--- src/rtl/muldiv_pkg.sv ---
// Shared types and default constants for the multiply/divide sequencer.
package muldiv_pkg;

  localparam int unsigned DEF_N_BITS   = 32;
  localparam int unsigned DEF_MULT_LAT = 32;
  localparam int unsigned DEF_DIV_LAT  = 33;

  typedef enum logic [1:0] {
    IDLE  = 2'd0,
    MRUN  = 2'd1,
    DRUN  = 2'd2,
    WRITE = 2'd3
  } state_t;

  typedef enum logic {
    OP_MULT = 1'b0,
    OP_DIV  = 1'b1
  } op_t;

  function automatic int unsigned max_u(input int unsigned a, input int unsigned b);
    return (a > b) ? a : b;
  endfunction

endpackage

--- src/rtl/muldiv_ctrl_lat_counter.sv ---
// Loadable down-counter with a zero flag; used to time the unit latency.
module lat_counter #(
  parameter int unsigned W = 6
) (
  input  logic         clk,
  input  logic         reset,
  input  logic         i_load,
  input  logic [W-1:0] i_load_val,
  input  logic         i_dec,
  output logic         o_zero_c
);

  logic [W-1:0] r_count;

  // Load has priority; saturate at zero so a stray decrement cannot wrap.
  always_ff @(posedge clk or negedge reset) begin
    if (!reset) begin
      r_count <= '0;
    end else if (i_load) begin
      r_count <= i_load_val;
    end else if (i_dec && (r_count != '0)) begin
      r_count <= r_count - W'(1);
    end
  end

  assign o_zero_c = (r_count == '0);

endmodule

--- src/rtl/muldiv_ctrl.sv ---
// Sequencer for the shared multiply/divide unit: captures operands, times the
// unit latency and writes HI/LO. MULDIV_DIVZERO_TRAP_EN enables the divide-by-zero trap.
module muldiv_ctrl
  import muldiv_pkg::*;
#(
  parameter int unsigned N_BITS   = DEF_N_BITS,
  parameter int unsigned MULT_LAT = DEF_MULT_LAT,
  parameter int unsigned DIV_LAT  = DEF_DIV_LAT
) (
  input  logic              clk,
  input  logic              reset,
  input  logic              start_mult,
  input  logic              start_div,
  input  logic [N_BITS-1:0] srcA,
  input  logic [N_BITS-1:0] srcB,
  input  logic              mthi,
  input  logic              mtlo,
  output logic [N_BITS-1:0] unit_a,
  output logic [N_BITS-1:0] unit_b,
  output logic              mult_go,
  output logic              div_go,
  input  logic [N_BITS-1:0] mult_hi,
  input  logic [N_BITS-1:0] mult_lo,
  input  logic [N_BITS-1:0] div_hi,
  input  logic [N_BITS-1:0] div_lo,
  output logic [N_BITS-1:0] hi,
  output logic [N_BITS-1:0] lo,
  output logic              busy,
  output logic              done,
  output logic              div_zero
);

  localparam int unsigned CNT_W = $clog2(max_u(MULT_LAT, DIV_LAT));
  localparam logic [CNT_W-1:0] MULT_LOAD = CNT_W'(MULT_LAT - 1);
  localparam logic [CNT_W-1:0] DIV_LOAD  = CNT_W'(DIV_LAT - 1);

  state_t            r_state, w_state_nxt;
  op_t               r_op, w_op_nxt;
  logic [N_BITS-1:0] r_unit_a, w_unit_a_nxt;
  logic [N_BITS-1:0] r_unit_b, w_unit_b_nxt;
  logic [N_BITS-1:0] r_hi, w_hi_nxt;
  logic [N_BITS-1:0] r_lo, w_lo_nxt;
  logic              r_busy, w_busy_nxt;
  logic              r_done, w_done_nxt;
  logic              r_div_zero, w_div_zero_nxt;
  logic              r_mult_go, w_mult_go_nxt;
  logic              r_div_go, w_div_go_nxt;

  logic              w_cnt_load;
  logic [CNT_W-1:0]  w_cnt_load_val;
  logic              w_cnt_dec;
  logic              w_cnt_zero;
  logic              w_div_trap;

`ifdef MULDIV_DIVZERO_TRAP_EN
  assign w_div_trap = start_div && (srcB == '0);
`else
  assign w_div_trap = 1'b0;
`endif

  lat_counter #(
    .W (CNT_W)
  ) u_lat_counter (
    .clk        (clk),
    .reset      (reset),
    .i_load     (w_cnt_load),
    .i_load_val (w_cnt_load_val),
    .i_dec      (w_cnt_dec),
    .o_zero_c   (w_cnt_zero)
  );

  // State and all outputs are registered here; reset returns to IDLE and drops any result in flight.
  always_ff @(posedge clk or negedge reset) begin
    if (!reset) begin
      r_state    <= IDLE;
      r_op       <= OP_MULT;
      r_unit_a   <= '0;
      r_unit_b   <= '0;
      r_hi       <= '0;
      r_lo       <= '0;
      r_busy     <= 1'b0;
      r_done     <= 1'b0;
      r_div_zero <= 1'b0;
      r_mult_go  <= 1'b0;
      r_div_go   <= 1'b0;
    end else begin
      r_state    <= w_state_nxt;
      r_op       <= w_op_nxt;
      r_unit_a   <= w_unit_a_nxt;
      r_unit_b   <= w_unit_b_nxt;
      r_hi       <= w_hi_nxt;
      r_lo       <= w_lo_nxt;
      r_busy     <= w_busy_nxt;
      r_done     <= w_done_nxt;
      r_div_zero <= w_div_zero_nxt;
      r_mult_go  <= w_mult_go_nxt;
      r_div_go   <= w_div_go_nxt;
    end
  end

  always_comb begin
    w_state_nxt    = r_state;
    w_op_nxt       = r_op;
    w_unit_a_nxt   = r_unit_a;
    w_unit_b_nxt   = r_unit_b;
    w_hi_nxt       = r_hi;
    w_lo_nxt       = r_lo;
    w_busy_nxt     = r_busy;
    w_done_nxt     = 1'b0;
    w_div_zero_nxt = 1'b0;
    w_mult_go_nxt  = 1'b0;
    w_div_go_nxt   = 1'b0;
    w_cnt_load     = 1'b0;
    w_cnt_load_val = MULT_LOAD;
    w_cnt_dec      = 1'b0;

    case (r_state)
      // Divide beats multiply; any start (even a trapped one) beats mthi/mtlo.
      IDLE: begin
        if (start_div) begin
          if (w_div_trap) begin
            w_div_zero_nxt = 1'b1;
          end else begin
            w_state_nxt    = DRUN;
            w_op_nxt       = OP_DIV;
            w_unit_a_nxt   = srcA;
            w_unit_b_nxt   = srcB;
            w_busy_nxt     = 1'b1;
            w_div_go_nxt   = 1'b1;
            w_cnt_load     = 1'b1;
            w_cnt_load_val = DIV_LOAD;
          end
        end else if (start_mult) begin
          w_state_nxt    = MRUN;
          w_op_nxt       = OP_MULT;
          w_unit_a_nxt   = srcA;
          w_unit_b_nxt   = srcB;
          w_busy_nxt     = 1'b1;
          w_mult_go_nxt  = 1'b1;
          w_cnt_load     = 1'b1;
          w_cnt_load_val = MULT_LOAD;
        end else begin
          if (mthi) w_hi_nxt = srcA;
          if (mtlo) w_lo_nxt = srcA;
        end
      end
      MRUN, DRUN: begin
        w_cnt_dec = 1'b1;
        if (w_cnt_zero) w_state_nxt = WRITE;
      end
      WRITE: begin
        if (r_op == OP_DIV) begin
          w_hi_nxt = div_hi;
          w_lo_nxt = div_lo;
        end else begin
          w_hi_nxt = mult_hi;
          w_lo_nxt = mult_lo;
        end
        w_done_nxt  = 1'b1;
        w_busy_nxt  = 1'b0;
        w_state_nxt = IDLE;
      end
      default: begin
        w_state_nxt = IDLE;
        w_busy_nxt  = 1'b0;
      end
    endcase
  end

  assign unit_a   = r_unit_a;
  assign unit_b   = r_unit_b;
  assign hi       = r_hi;
  assign lo       = r_lo;
  assign busy     = r_busy;
  assign done     = r_done;
  assign div_zero = r_div_zero;
  assign mult_go  = r_mult_go;
  assign div_go   = r_div_go;

endmodule

--- config.mk ---
export PLATFORM = ihp-sg13g2
export DESIGN_NAME = muldiv_ctrl
export DESIGN_NICKNAME = d
export VERILOG_FILES = /design/src/rtl/muldiv_pkg.sv /design/src/rtl/muldiv_ctrl_lat_counter.sv /design/src/rtl/muldiv_ctrl.sv
export SDC_FILE = /design/constraint.sdc
export NUM_CORES = 1
export LEC_CHECK = 0
export ABC_AREA = 1
export BUFFER_PORTS_ARGS = -buffer_cell sg13g2_buf_2
export CAP_MARGIN = 30
export CORE_UTILIZATION = 46
export CTS_BUF_LIST = sg13g2_buf_4
export DETAILED_ROUTE_END_ITERATION = 8
export GPL_ROUTABILITY_DRIVEN = 0
export GPL_TIMING_DRIVEN = 0
export PLACE_DENSITY = 0.81
export SYNTH_ARGS = -nofsm -noshare
export SYNTH_HDL_FRONTEND = slang
export SYNTH_SLANG_ARGS = --single-unit
--- constraint.sdc ---
create_clock -name clk -period 1 [get_ports clk]
set_clock_uncertainty 0.05 [all_clocks]
set_input_delay 0.2 -clock clk [delete_from_list [all_inputs] [get_ports clk]]
set_output_delay 0.2 -clock clk [all_outputs]
set_load 0.02 [all_outputs]
==> results of run 1 <==
## power by group through the flow
stage          logic [W]  registers (W)  clock network (W)
2_1_floorplan    0.00602         0.0138                  0
3_3_place_gp      0.0115         0.0124                  0
3_5_place_dp      0.0124         0.0125                  0
4_1_cts           0.0171         0.0125            0.00335
5_1_grt           0.0207         0.0132            0.00377
6_report          0.0197         0.0131            0.00357
## synth_stat cells
library cell  instances
inv_1               109
nand2_2              37
xnor2_1               1
buf_8                15
dfrbpq_1            141
nand3_1              74
o21ai_1             164
xor2_1                1
mux2_1               32
buf_4                11
buf_1                22
nand2b_1            128
a21oi_1               4
and2_1                2
nor3_2                1
inv_2                 3
buf_2                 8
nand2_1              83
a21o_1                1
a21oi_2               2
nor2_1                5
nor2_2                2
tielo                 1
nand4_1               2
## routing by layer
layer | share of wire (%) | global-route usage, %
Metal5 | 0.099 | 0
Metal4 | 8.2 | 0.965
Metal3 | 41 | 21.4
Metal2 | 51 | 36.6
## state kept, by name, indices dropped and copies added, names as in the netlist
register	cells
busy	1
div_go	1
done	1
hi	32
lo	32
mult_go	1
r_op	1
r_state	2
u_lat_counter.r_count	6
unit_a	32
unit_b	32
## final timing paths
kind	start	endpoint	slack, ps	cells after the start
min in group asynchronous	reset	hi[18]	260	3
hold reg to reg	unit_a[13]	unit_a[13]	240	2
setup reg to reg	r_state[0]	u_lat_counter.r_count[2]	-330	13
max in group asynchronous	reset	unit_b[29]	30	5
setup / recovery	r_state[0]	u_lat_counter.r_count[2]	-330	13
hold / removal	srcA[2]	unit_a[2]	30	3
## what timing repair did
item / in CTS / in global routing
endpoints found under the setup margin: 137 / 191
pin swaps: 16 / 17
setup buffers: 40 / 21
hold buffers: 58 / 2
gates resized for setup: 248 / 154
endpoints found under the hold margin: 58 / 2
## cells by family after synthesis
kind of cell / share of synthesized area, %
other: 0.0541
flip-flops: 51.5
AND/OR/NAND/NOR: 22.0
AO/OA/AOI/OAI: 11.7
XOR/XNOR: 0.217
multiplexers: 4.33
buffers and inverters: 10.2
## critical path: cells and delay by family (launching register included)
family        cells  cell delay (ps)
simple gates      6              380
buf+inv           7              600
flops             1              200
## per-stage QoR
stage               instances  total power (W)  util, %  hold WS, ps  TNS, ps
floorplan                 849           0.0198        -          214    -2820
global placement         1178           0.0239     57.9          227  -188120
finish                   1431           0.0364     78.6         26.1   -34200
CTS                      1413           0.0330     74.4         2.11   -24270
detailed placement       1258           0.0249     60.0          230   -89010
global route             1431           0.0377     78.6        -1.22   -39250
## final cells by class
class | instances | area share, %
Timing Repair Buffer | 524 | 32.7
Clock inverter | 13 | 0.318
Sequential cell | 141 | 31.5
Tie cell | 1 | 0.0326
Buffer | 52 | 5.50
Inverter | 112 | 2.80
Multi-Input combinational cell | 539 | 23.9
Clock buffer | 49 | 3.19
==> flow_metrics.py, run 1 <==
metrics = {
    "global_route": {
        "grtUsageTotal_pct": 14.3,
        "grt_max_degree": 17,
        "grt_pass1_wl_um": 66700,
        "grt_pass1_vias": 8240,
        "overflow": 0,
        "antenna_found_initial": 0,
    },
    "timing": {
        "period_share_pct": 133,
        "max_clock_freq_ghz": 0.750,
        "fanout_violations": 1,
        "layout_setup_ws_ps": -333,
        "rsz0062_at_grt": "true",
        "finalCriticalPeriod_ps": 1330,
        "drv_slew": 0,
        "slew_headroom_pct": 88.5,
        "setup_viol": 140,
        "worst_pin_slew_ps": 289,
        "hold_viol_final": 0,
    },
    "synth": {
        "synth-seq-area-share_pct": 51.5,
        "ys_types": 24,
        "ys_ff_latch": 141,
        "yosys.area.top_type": "dfrbpq_1",
        "syn_area_per_cell_sq_um": 15.8,
        "netlist_area_sq_mm": 0.0134,
        "yosys_warnings": 1,
        "yosys-top-cells-area": "dfrbpq_1 52%, o21ai_1 11%, nand2b_1 8.7%",
        "syn_nets": 1047,
        "synthCells": 849,
        "synth_top_cell_area_share_pct": 51.5,
    },
    "power_and_ir_drop": {
        "ir_drop_mv": 19.1,
        "pwr-share-seq_pct": 36.1,
        "p_per_area_mw_per_mm2": 1630,
        "p_sw_w": 0.0121,
        "pwr-share-comb_pct": 54.1,
        "clkPwrFrac_pct": 9.8,
        "power_leakage_nw": 651,
        "p_int_w": 0.0242,
        "netSwitchingFraction_pct": 33.3,
    },
    "clocking": {
        "numCtsBuffers": 49,
        "clock_path_buffers": 3,
        "cts-htree-levels": 5,
        "clk_pin_slew_ps": 50,
        "clockRootBuffer": "buf_4",
        "cts.sink_count": 141,
        "tritoncts": "done",
        "clk_latency_ps": 400,
    },
    "job": {
        "cap_violations": 0,
    },
    "drt": {
        "routedWlPerCell_um": 35.4,
        "route.metal3.wl_um": 20700,
        "drtPass1Iterations": 4,
        "dr.first_iter.drc_count": 731,
        "totalWireLength_um": 50700,
        "vias": 8560,
        "wl_metal2_um": 25800,
        "detail-route-antenna-nets": 0,
        "vias_per_cell": 5.98,
        "drc": 0,
        "dr_wl_metal4_um": 4170,
    },
    "floorplanning": {
        "die_h_um": 206,
        "core_area_sq_mm": 0.0283,
        "die_area_sq_mm": 0.0423,
        "rows": 44,
        "start_util_pct": 47.3,
        "die_w_um": 206,
        "n_tap_cell": 0,
        "pin_count": 331,
    },
    "cells_and_area": {
        "multiInputGateArea_sq_mm": 0.00533,
        "diodes": 0,
        "fillers": 1056,
        "fin_area_sq_mm": 0.0223,
        "ff_latch_area_sq_mm": 0.00701,
        "final_cell_mix": "294 x buf_2, 164 x o21ai_1, 127 x nand2b_1",
        "drive_gt1_share_pct": 45.5,
        "syn_to_final_growth_pct": 66.2,
        "final_common_cell": "buf_2",
        "final_nets": 1618,
    },
    "place": {
        "placed_area_sq_mm": 0.0170,
        "io_buffers": 329,
        "preCtsSetupSlack_ps": -852,
        "dp.final_hpwl_um": 33100,
    },
    "worst_setup_path": {
        "crit_type": "reg -> reg",
        "critPathMaxStageDelay_ps": 200,
        "worstPathMaxFanout": 7,
        "worstPathRequired_ps": 1220,
        "cp-start-kind": "register",
        "arrival_ps": 1550,
        "worst_path_max_delay_cell": "dfrbpq_2",
        "path_cells": "nor2_2, buf_1, inv_2, nor2_2, nor2_2, buf_8, buf_16, buf_16, buf_8, nand2_2, buf_8, nand2_2, nand2_2",
        "cp-end-kind": "register",
    },
    "run_status": {
        "status": "finished with violations",
        "violations": "max-fanout violations, negative setup slack",
    },
    "hold_path": {
        "hp-class": "in -> reg",
    },
}
Power figures use the tool's default switching activity.
==> run 2, diff against run 1 <==
--- a/config.mk
+++ b/config.mk
@@ -8,12 +8,13 @@
 export ABC_AREA = 1
 export BUFFER_PORTS_ARGS = -buffer_cell sg13g2_buf_2
 export CAP_MARGIN = 30
+export CORE_MARGIN = 24
 export CORE_UTILIZATION = 46
 export CTS_BUF_LIST = sg13g2_buf_4
 export DETAILED_ROUTE_END_ITERATION = 8
 export GPL_ROUTABILITY_DRIVEN = 0
 export GPL_TIMING_DRIVEN = 0
-export PLACE_DENSITY = 0.81
+export PLACE_DENSITY = 0.79
 export SYNTH_ARGS = -nofsm -noshare
 export SYNTH_HDL_FRONTEND = slang
 export SYNTH_SLANG_ARGS = --single-unit
==> flow_metrics.py, run 2 (synthesis results as in run 1) <==
metrics = {
    "drt": {
        "drc": 0,
        "vias": 8987,
        "drtPass1Iterations": 4,
        "detail-route-antenna-nets": 0,
        "dr.first_iter.drc_count": 842,
        "totalWireLength_um": 56600,
        "routedWlPerCell_um": 39.7,
        "wl_metal2_um": 28400,
        "vias_per_cell": 6.30,
        "dr_wl_metal4_um": 5280,
        "top_layer": "Metal5",
        "route.metal3.wl_um": 22900,
    },
    "floorplanning": {
        "rows": 44,
        "n_tap_cell": 0,
        "die_w_um": 219,
        "core_area_sq_mm": 0.0283,
        "start_util_pct": 47.3,
        "die_h_um": 219,
        "die_area_sq_mm": 0.0478,
        "pin_count": 331,
    },
    "worst_setup_path": {
        "arrival_ps": 1510,
        "worstReg2RegEnd": "hi[8]",
        "rr_worst_depth": 10,
        "reg2reg_slack_ps": -320,
        "worstPathRequired_ps": 1190,
        "worstPathMaxFanout": 8,
        "crit_type": "reg -> reg",
        "cp-start-kind": "register",
        "cp-end-kind": "register",
        "r2r_start": "r_state[0]",
    },
    "clocking": {
        "clockRootBuffer": "buf_4",
        "cts.sink_count": 141,
        "clock_path_buffers": 3,
        "tritoncts": "done",
        "cts-htree-levels": 5,
        "numCtsBuffers": 49,
        "clk_latency_ps": 400,
        "clk_pin_slew_ps": 50,
    },
    "cells_and_area": {
        "final_cell_mix": "240 x buf_2, 164 x o21ai_1, 132 x buf_8",
        "drive_gt1_share_pct": 49.5,
        "diodes": 0,
        "syn_to_final_growth_pct": 73.4,
        "final_common_cell": "buf_2",
        "fillers": 931,
        "post-route-util_pct": 82.0,
        "final_nets": 1614,
    },
    "global_route": {
        "grtUsageTotal_pct": 13.4,
        "grt_pass1_vias": 8292,
        "grt_max_degree": 17,
        "grt_pass1_wl_um": 69900,
        "overflow": 0,
        "antenna_found_initial": 0,
    },
    "timing": {
        "setup_viol": 138,
        "finalCriticalPeriod_ps": 1320,
        "layout_setup_ws_ps": -322,
        "max_clock_freq_ghz": 0.757,
        "rsz0062_at_grt": "true",
        "fanout_violations": 1,
        "slew_headroom_pct": 88.2,
        "period_share_pct": 132,
        "hold_viol_final": 0,
        "drv_slew": 0,
        "worst_pin_slew_ps": 296,
    },
    "hold_path": {
        "hp-class": "in -> reg",
        "min-delay-start": "srcA[27]",
        "min_to": "unit_a[27]",
        "timing.hold.worst_path_depth": 3,
    },
    "place": {
        "io_buffers": 329,
        "dp.final_hpwl_um": 35300,
    },
    "power_and_ir_drop": {
        "p_per_area_mw_per_mm2": 1670,
        "power.total_w": 0.0389,
        "ir_drop_mv": 27.0,
        "power_leakage_nw": 634,
    },
    "run_status": {
        "status": "finished with violations",
        "violations": "max-fanout violations, negative setup slack",
    },
    "job": {
        "cap_violations": 0,
    },
}
-- run 2: changes by cell type in the layout (fill, tap and decap cells not counted), sizes merged --
cell,previous run,this run
buf,565,560
dlygate4sd3,60,61
-- run 2: worst max path at each step --
stage	start	slack, ps	end
5_1_grt	r_state[0]	-380	hi[8]
3_5_place_dp	start_div	-870	hi[11]
2_1_floorplan	r_state[0]	-50	hi[23]
4_1_cts	r_state[1]	-220	lo[13]
6_report	r_state[0]	-320	hi[8]
3_3_place_gp	reset	-1230	lo[14]
-- run 2: per-stage QoR --
step	TNS [ps]	area [sq um]	worst slack, ps	hold slack, ps	cells
after CTS	-20580	20900	-225	3.17	1411
final	-32750	23200	-322	28.7	1427
after global routing	-39100	23200	-381	0.800	1427
after floorplan	-2820	13400	-53.3	214	849
after global placement	-187920	16400	-1230	227	1178
after detailed placement	-89730	17000	-873	230	1256
-- run 2: timing repair --
action                                 CTS  global route
endpoints found under the hold margin   60             1
hold buffers                            60             1
setup endpoints to repair              137           252
setup buffers                           39            24
gates resized for setup                237           317
pin swaps                               20            23
-- run 2: final cells by class --
type	count	area, sq um	area share [%]
Timing Repair Buffer	520	8180	35.2
Sequential cell	141	7100	30.5
Multi-Input combinational cell	539	5330	22.9
Buffer	52	1210	5.21
Clock buffer	49	711	3.06
Inverter	112	633	2.72
Clock inverter	13	70.8	0.304
Tie cell	1	7.26	0.0312
-- run 2: metal layers --
metal | GRT usage (%) | vias to the layer above
Metal1 | - | 3984
Metal3 | 20.8 | 646
Metal2 | 33.5 | 4347
Metal5 | 0 | -
Metal4 | 0.752 | 10
-- run 2: critical path, stage by stage, from the launching register on --
cell and delay (ps):
dfrbpq_2 210, nor2_2 120, nand3_1 120, and2_2 130, a21oi_2 80, buf_8 90
buf_16 80, buf_16 80, buf_16 70, nand2_2 50, o21ai_1 70
-- run 2: power by group --
group,total [W],switching (W),internal [W]
logic,0.0216,0.00947,0.0122
clock network,0.00364,0.00181,0.00183
registers,0.0136,0.00169,0.0119
==> run 3, diff against run 2 <==
--- a/config.mk
+++ b/config.mk
@@ -14,7 +14,7 @@
 export DETAILED_ROUTE_END_ITERATION = 8
 export GPL_ROUTABILITY_DRIVEN = 0
 export GPL_TIMING_DRIVEN = 0
-export PLACE_DENSITY = 0.79
+export PLACE_DENSITY = 0.86
 export SYNTH_ARGS = -nofsm -noshare
 export SYNTH_HDL_FRONTEND = slang
 export SYNTH_SLANG_ARGS = --single-unit
==> constraint.sdc (replaced) <==
create_clock -name clk -period 1.1 [get_ports clk]
set_clock_uncertainty 0.05 [all_clocks]
set_input_delay 0.22 -clock clk [delete_from_list [all_inputs] [get_ports clk]]
set_output_delay 0.22 -clock clk [all_outputs]
set_load 0.02 [all_outputs]
==> flow_metrics.py, run 3 (synthesis results as in run 1) <==
metrics = {
    "worst_setup_path": {
        "rr_worst_depth": 10,
        "worstPathRequired_ps": 1300,
        "cp-end-kind": "register",
        "r2r_start": "r_state[0]",
        "arrival_ps": 1490,
        "worstPathMaxFanout": 8,
        "crit_type": "reg -> reg",
        "reg2reg_slack_ps": -200,
        "worstReg2RegEnd": "lo[17]",
        "cp-start-kind": "register",
    },
    "power_and_ir_drop": {
        "p_per_area_mw_per_mm2": 1460,
        "ir_drop_mv": 18.8,
        "power.total_w": 0.0308,
        "power_leakage_nw": 693,
    },
    "job": {
        "cap_violations": 0,
    },
    "cells_and_area": {
        "post-route-util_pct": 74.5,
        "fin_area_sq_mm": 0.0211,
        "fillers": 1110,
        "final_common_cell": "buf_2",
        "diodes": 0,
        "final_nets": 1596,
        "ff_latch_area_sq_mm": 0.00692,
        "multiInputGateArea_sq_mm": 0.00535,
        "drive_gt1_share_pct": 42.7,
        "syn_to_final_growth_pct": 57.5,
        "final_cell_mix": "352 x buf_2, 164 x o21ai_1, 136 x dfrbpq_1",
    },
    "timing": {
        "hold_viol_final": 0,
        "slew_headroom_pct": 90.0,
        "layout_setup_ws_ps": -197,
        "period_share_pct": 118,
        "fanout_violations": 1,
        "drv_slew": 0,
        "setup_viol": 136,
        "rsz0062_at_grt": "true",
        "max_clock_freq_ghz": 0.771,
        "finalCriticalPeriod_ps": 1300,
        "worst_pin_slew_ps": 251,
    },
    "global_route": {
        "grtUsageTotal_pct": 12.5,
        "grt_pass1_wl_um": 66000,
        "antenna_found_initial": 0,
        "grt_max_degree": 17,
        "overflow": 0,
        "grt_pass1_vias": 8109,
    },
    "drt": {
        "drtPass1Iterations": 5,
        "dr.first_iter.drc_count": 637,
        "vias_per_cell": 5.82,
        "drc": 0,
        "totalWireLength_um": 47700,
        "vias": 8197,
        "routedWlPerCell_um": 33.8,
        "detail-route-antenna-nets": 0,
    },
    "floorplanning": {
        "die_w_um": 219,
        "core_area_sq_mm": 0.0283,
        "pin_count": 331,
        "n_tap_cell": 0,
        "start_util_pct": 47.3,
        "die_h_um": 219,
        "die_area_sq_mm": 0.0478,
        "rows": 44,
    },
    "clocking": {
        "clk_latency_ps": 400,
        "tritoncts": "done",
        "clk_pin_slew_ps": 40,
        "cts.sink_count": 141,
        "clockRootBuffer": "buf_4",
        "clock_path_buffers": 3,
        "cts-htree-levels": 5,
        "numCtsBuffers": 49,
    },
    "place": {
        "preCtsSetupSlack_ps": -782,
        "placed_area_sq_mm": 0.0169,
        "dp.final_hpwl_um": 35000,
        "io_buffers": 329,
    },
    "run_status": {
        "status": "finished with violations",
        "violations": "max-fanout violations, negative setup slack",
    },
    "hold_path": {
        "min-delay-start": "srcA[17]",
        "hp-class": "in -> reg",
        "timing.hold.worst_path_depth": 3,
        "min_to": "unit_a[17]",
    },
}
[run 3: how the worst max path moves through the flow]
stage               startpoint          to  slack, ps  depth (start not counted)
finish              r_state[0]      lo[17]       -200                         10
global route        r_state[0]      lo[16]       -280                         10
CTS                 r_state[1]      lo[16]       -100                         10
detailed placement   start_div      hi[12]       -780                         11
global placement         reset  unit_a[13]      -1110                          1
floorplan           r_state[0]      hi[10]         40                          8
[run 3: timing repair]
action	4_1_cts	5_1_grt
pin swaps	18	18
setup buffers	26	29
endpoints found under the setup margin	137	156
hold buffers	41	7
gates resized for setup	214	84
hold endpoints to repair	41	7
[run 3: cell type report]
cell class	count	area share (%)
Multi-Input combinational cell	539	25.4
Timing Repair Buffer	501	29.3
Clock inverter	13	0.335
Clock buffer	49	3.37
Inverter	112	2.93
Sequential cell	141	32.8
Buffer	53	5.94
Tie cell	1	0.0344
[run 3: power by group]
| part | switching [W] | internal, W |
|---|---|---|
| sequential | 0.000967 | 0.0105 |
| combinational | 0.00790 | 0.00834 |
| clock | 0.00144 | 0.00166 |
| total | 0.0103 | 0.0205 |
[run 3: worst max-delay path: stages, from the launching register on]
cell      delay [ps]
dfrbpq_2         210
nor2_2           100
nand3_1          140
and2_2           140
a21oi_2           90
buf_8            100
buf_16            80
buf_16            70
buf_1             70
nand2_2           40
o21ai_1           50
[run 3: routing by layer]
| metal | vias to the layer above | GRT usage, % | wire length (um) |
|---|---|---|---|
| Metal5 | - | 0 | 4 |
| Metal4 | 4 | 0.844 | 2900 |
| Metal3 | 372 | 19.0 | 20000 |
| Metal2 | 3876 | 31.6 | 24700 |
| Metal1 | 3945 | - | - |
[run 3: through the flow]
| step | hold WS [ps] | instances | setup TNS [ps] |
|---|---|---|---|
| after detailed placement | 231 | 1255 | -95340 |
| after global routing | 3.98 | 1409 | -26940 |
| after CTS | 1.58 | 1382 | -4560 |
| after global placement | 227 | 1178 | -158140 |
| after floorplan | 234 | 849 | 0 |
| final | 27.7 | 1409 | -18830 |
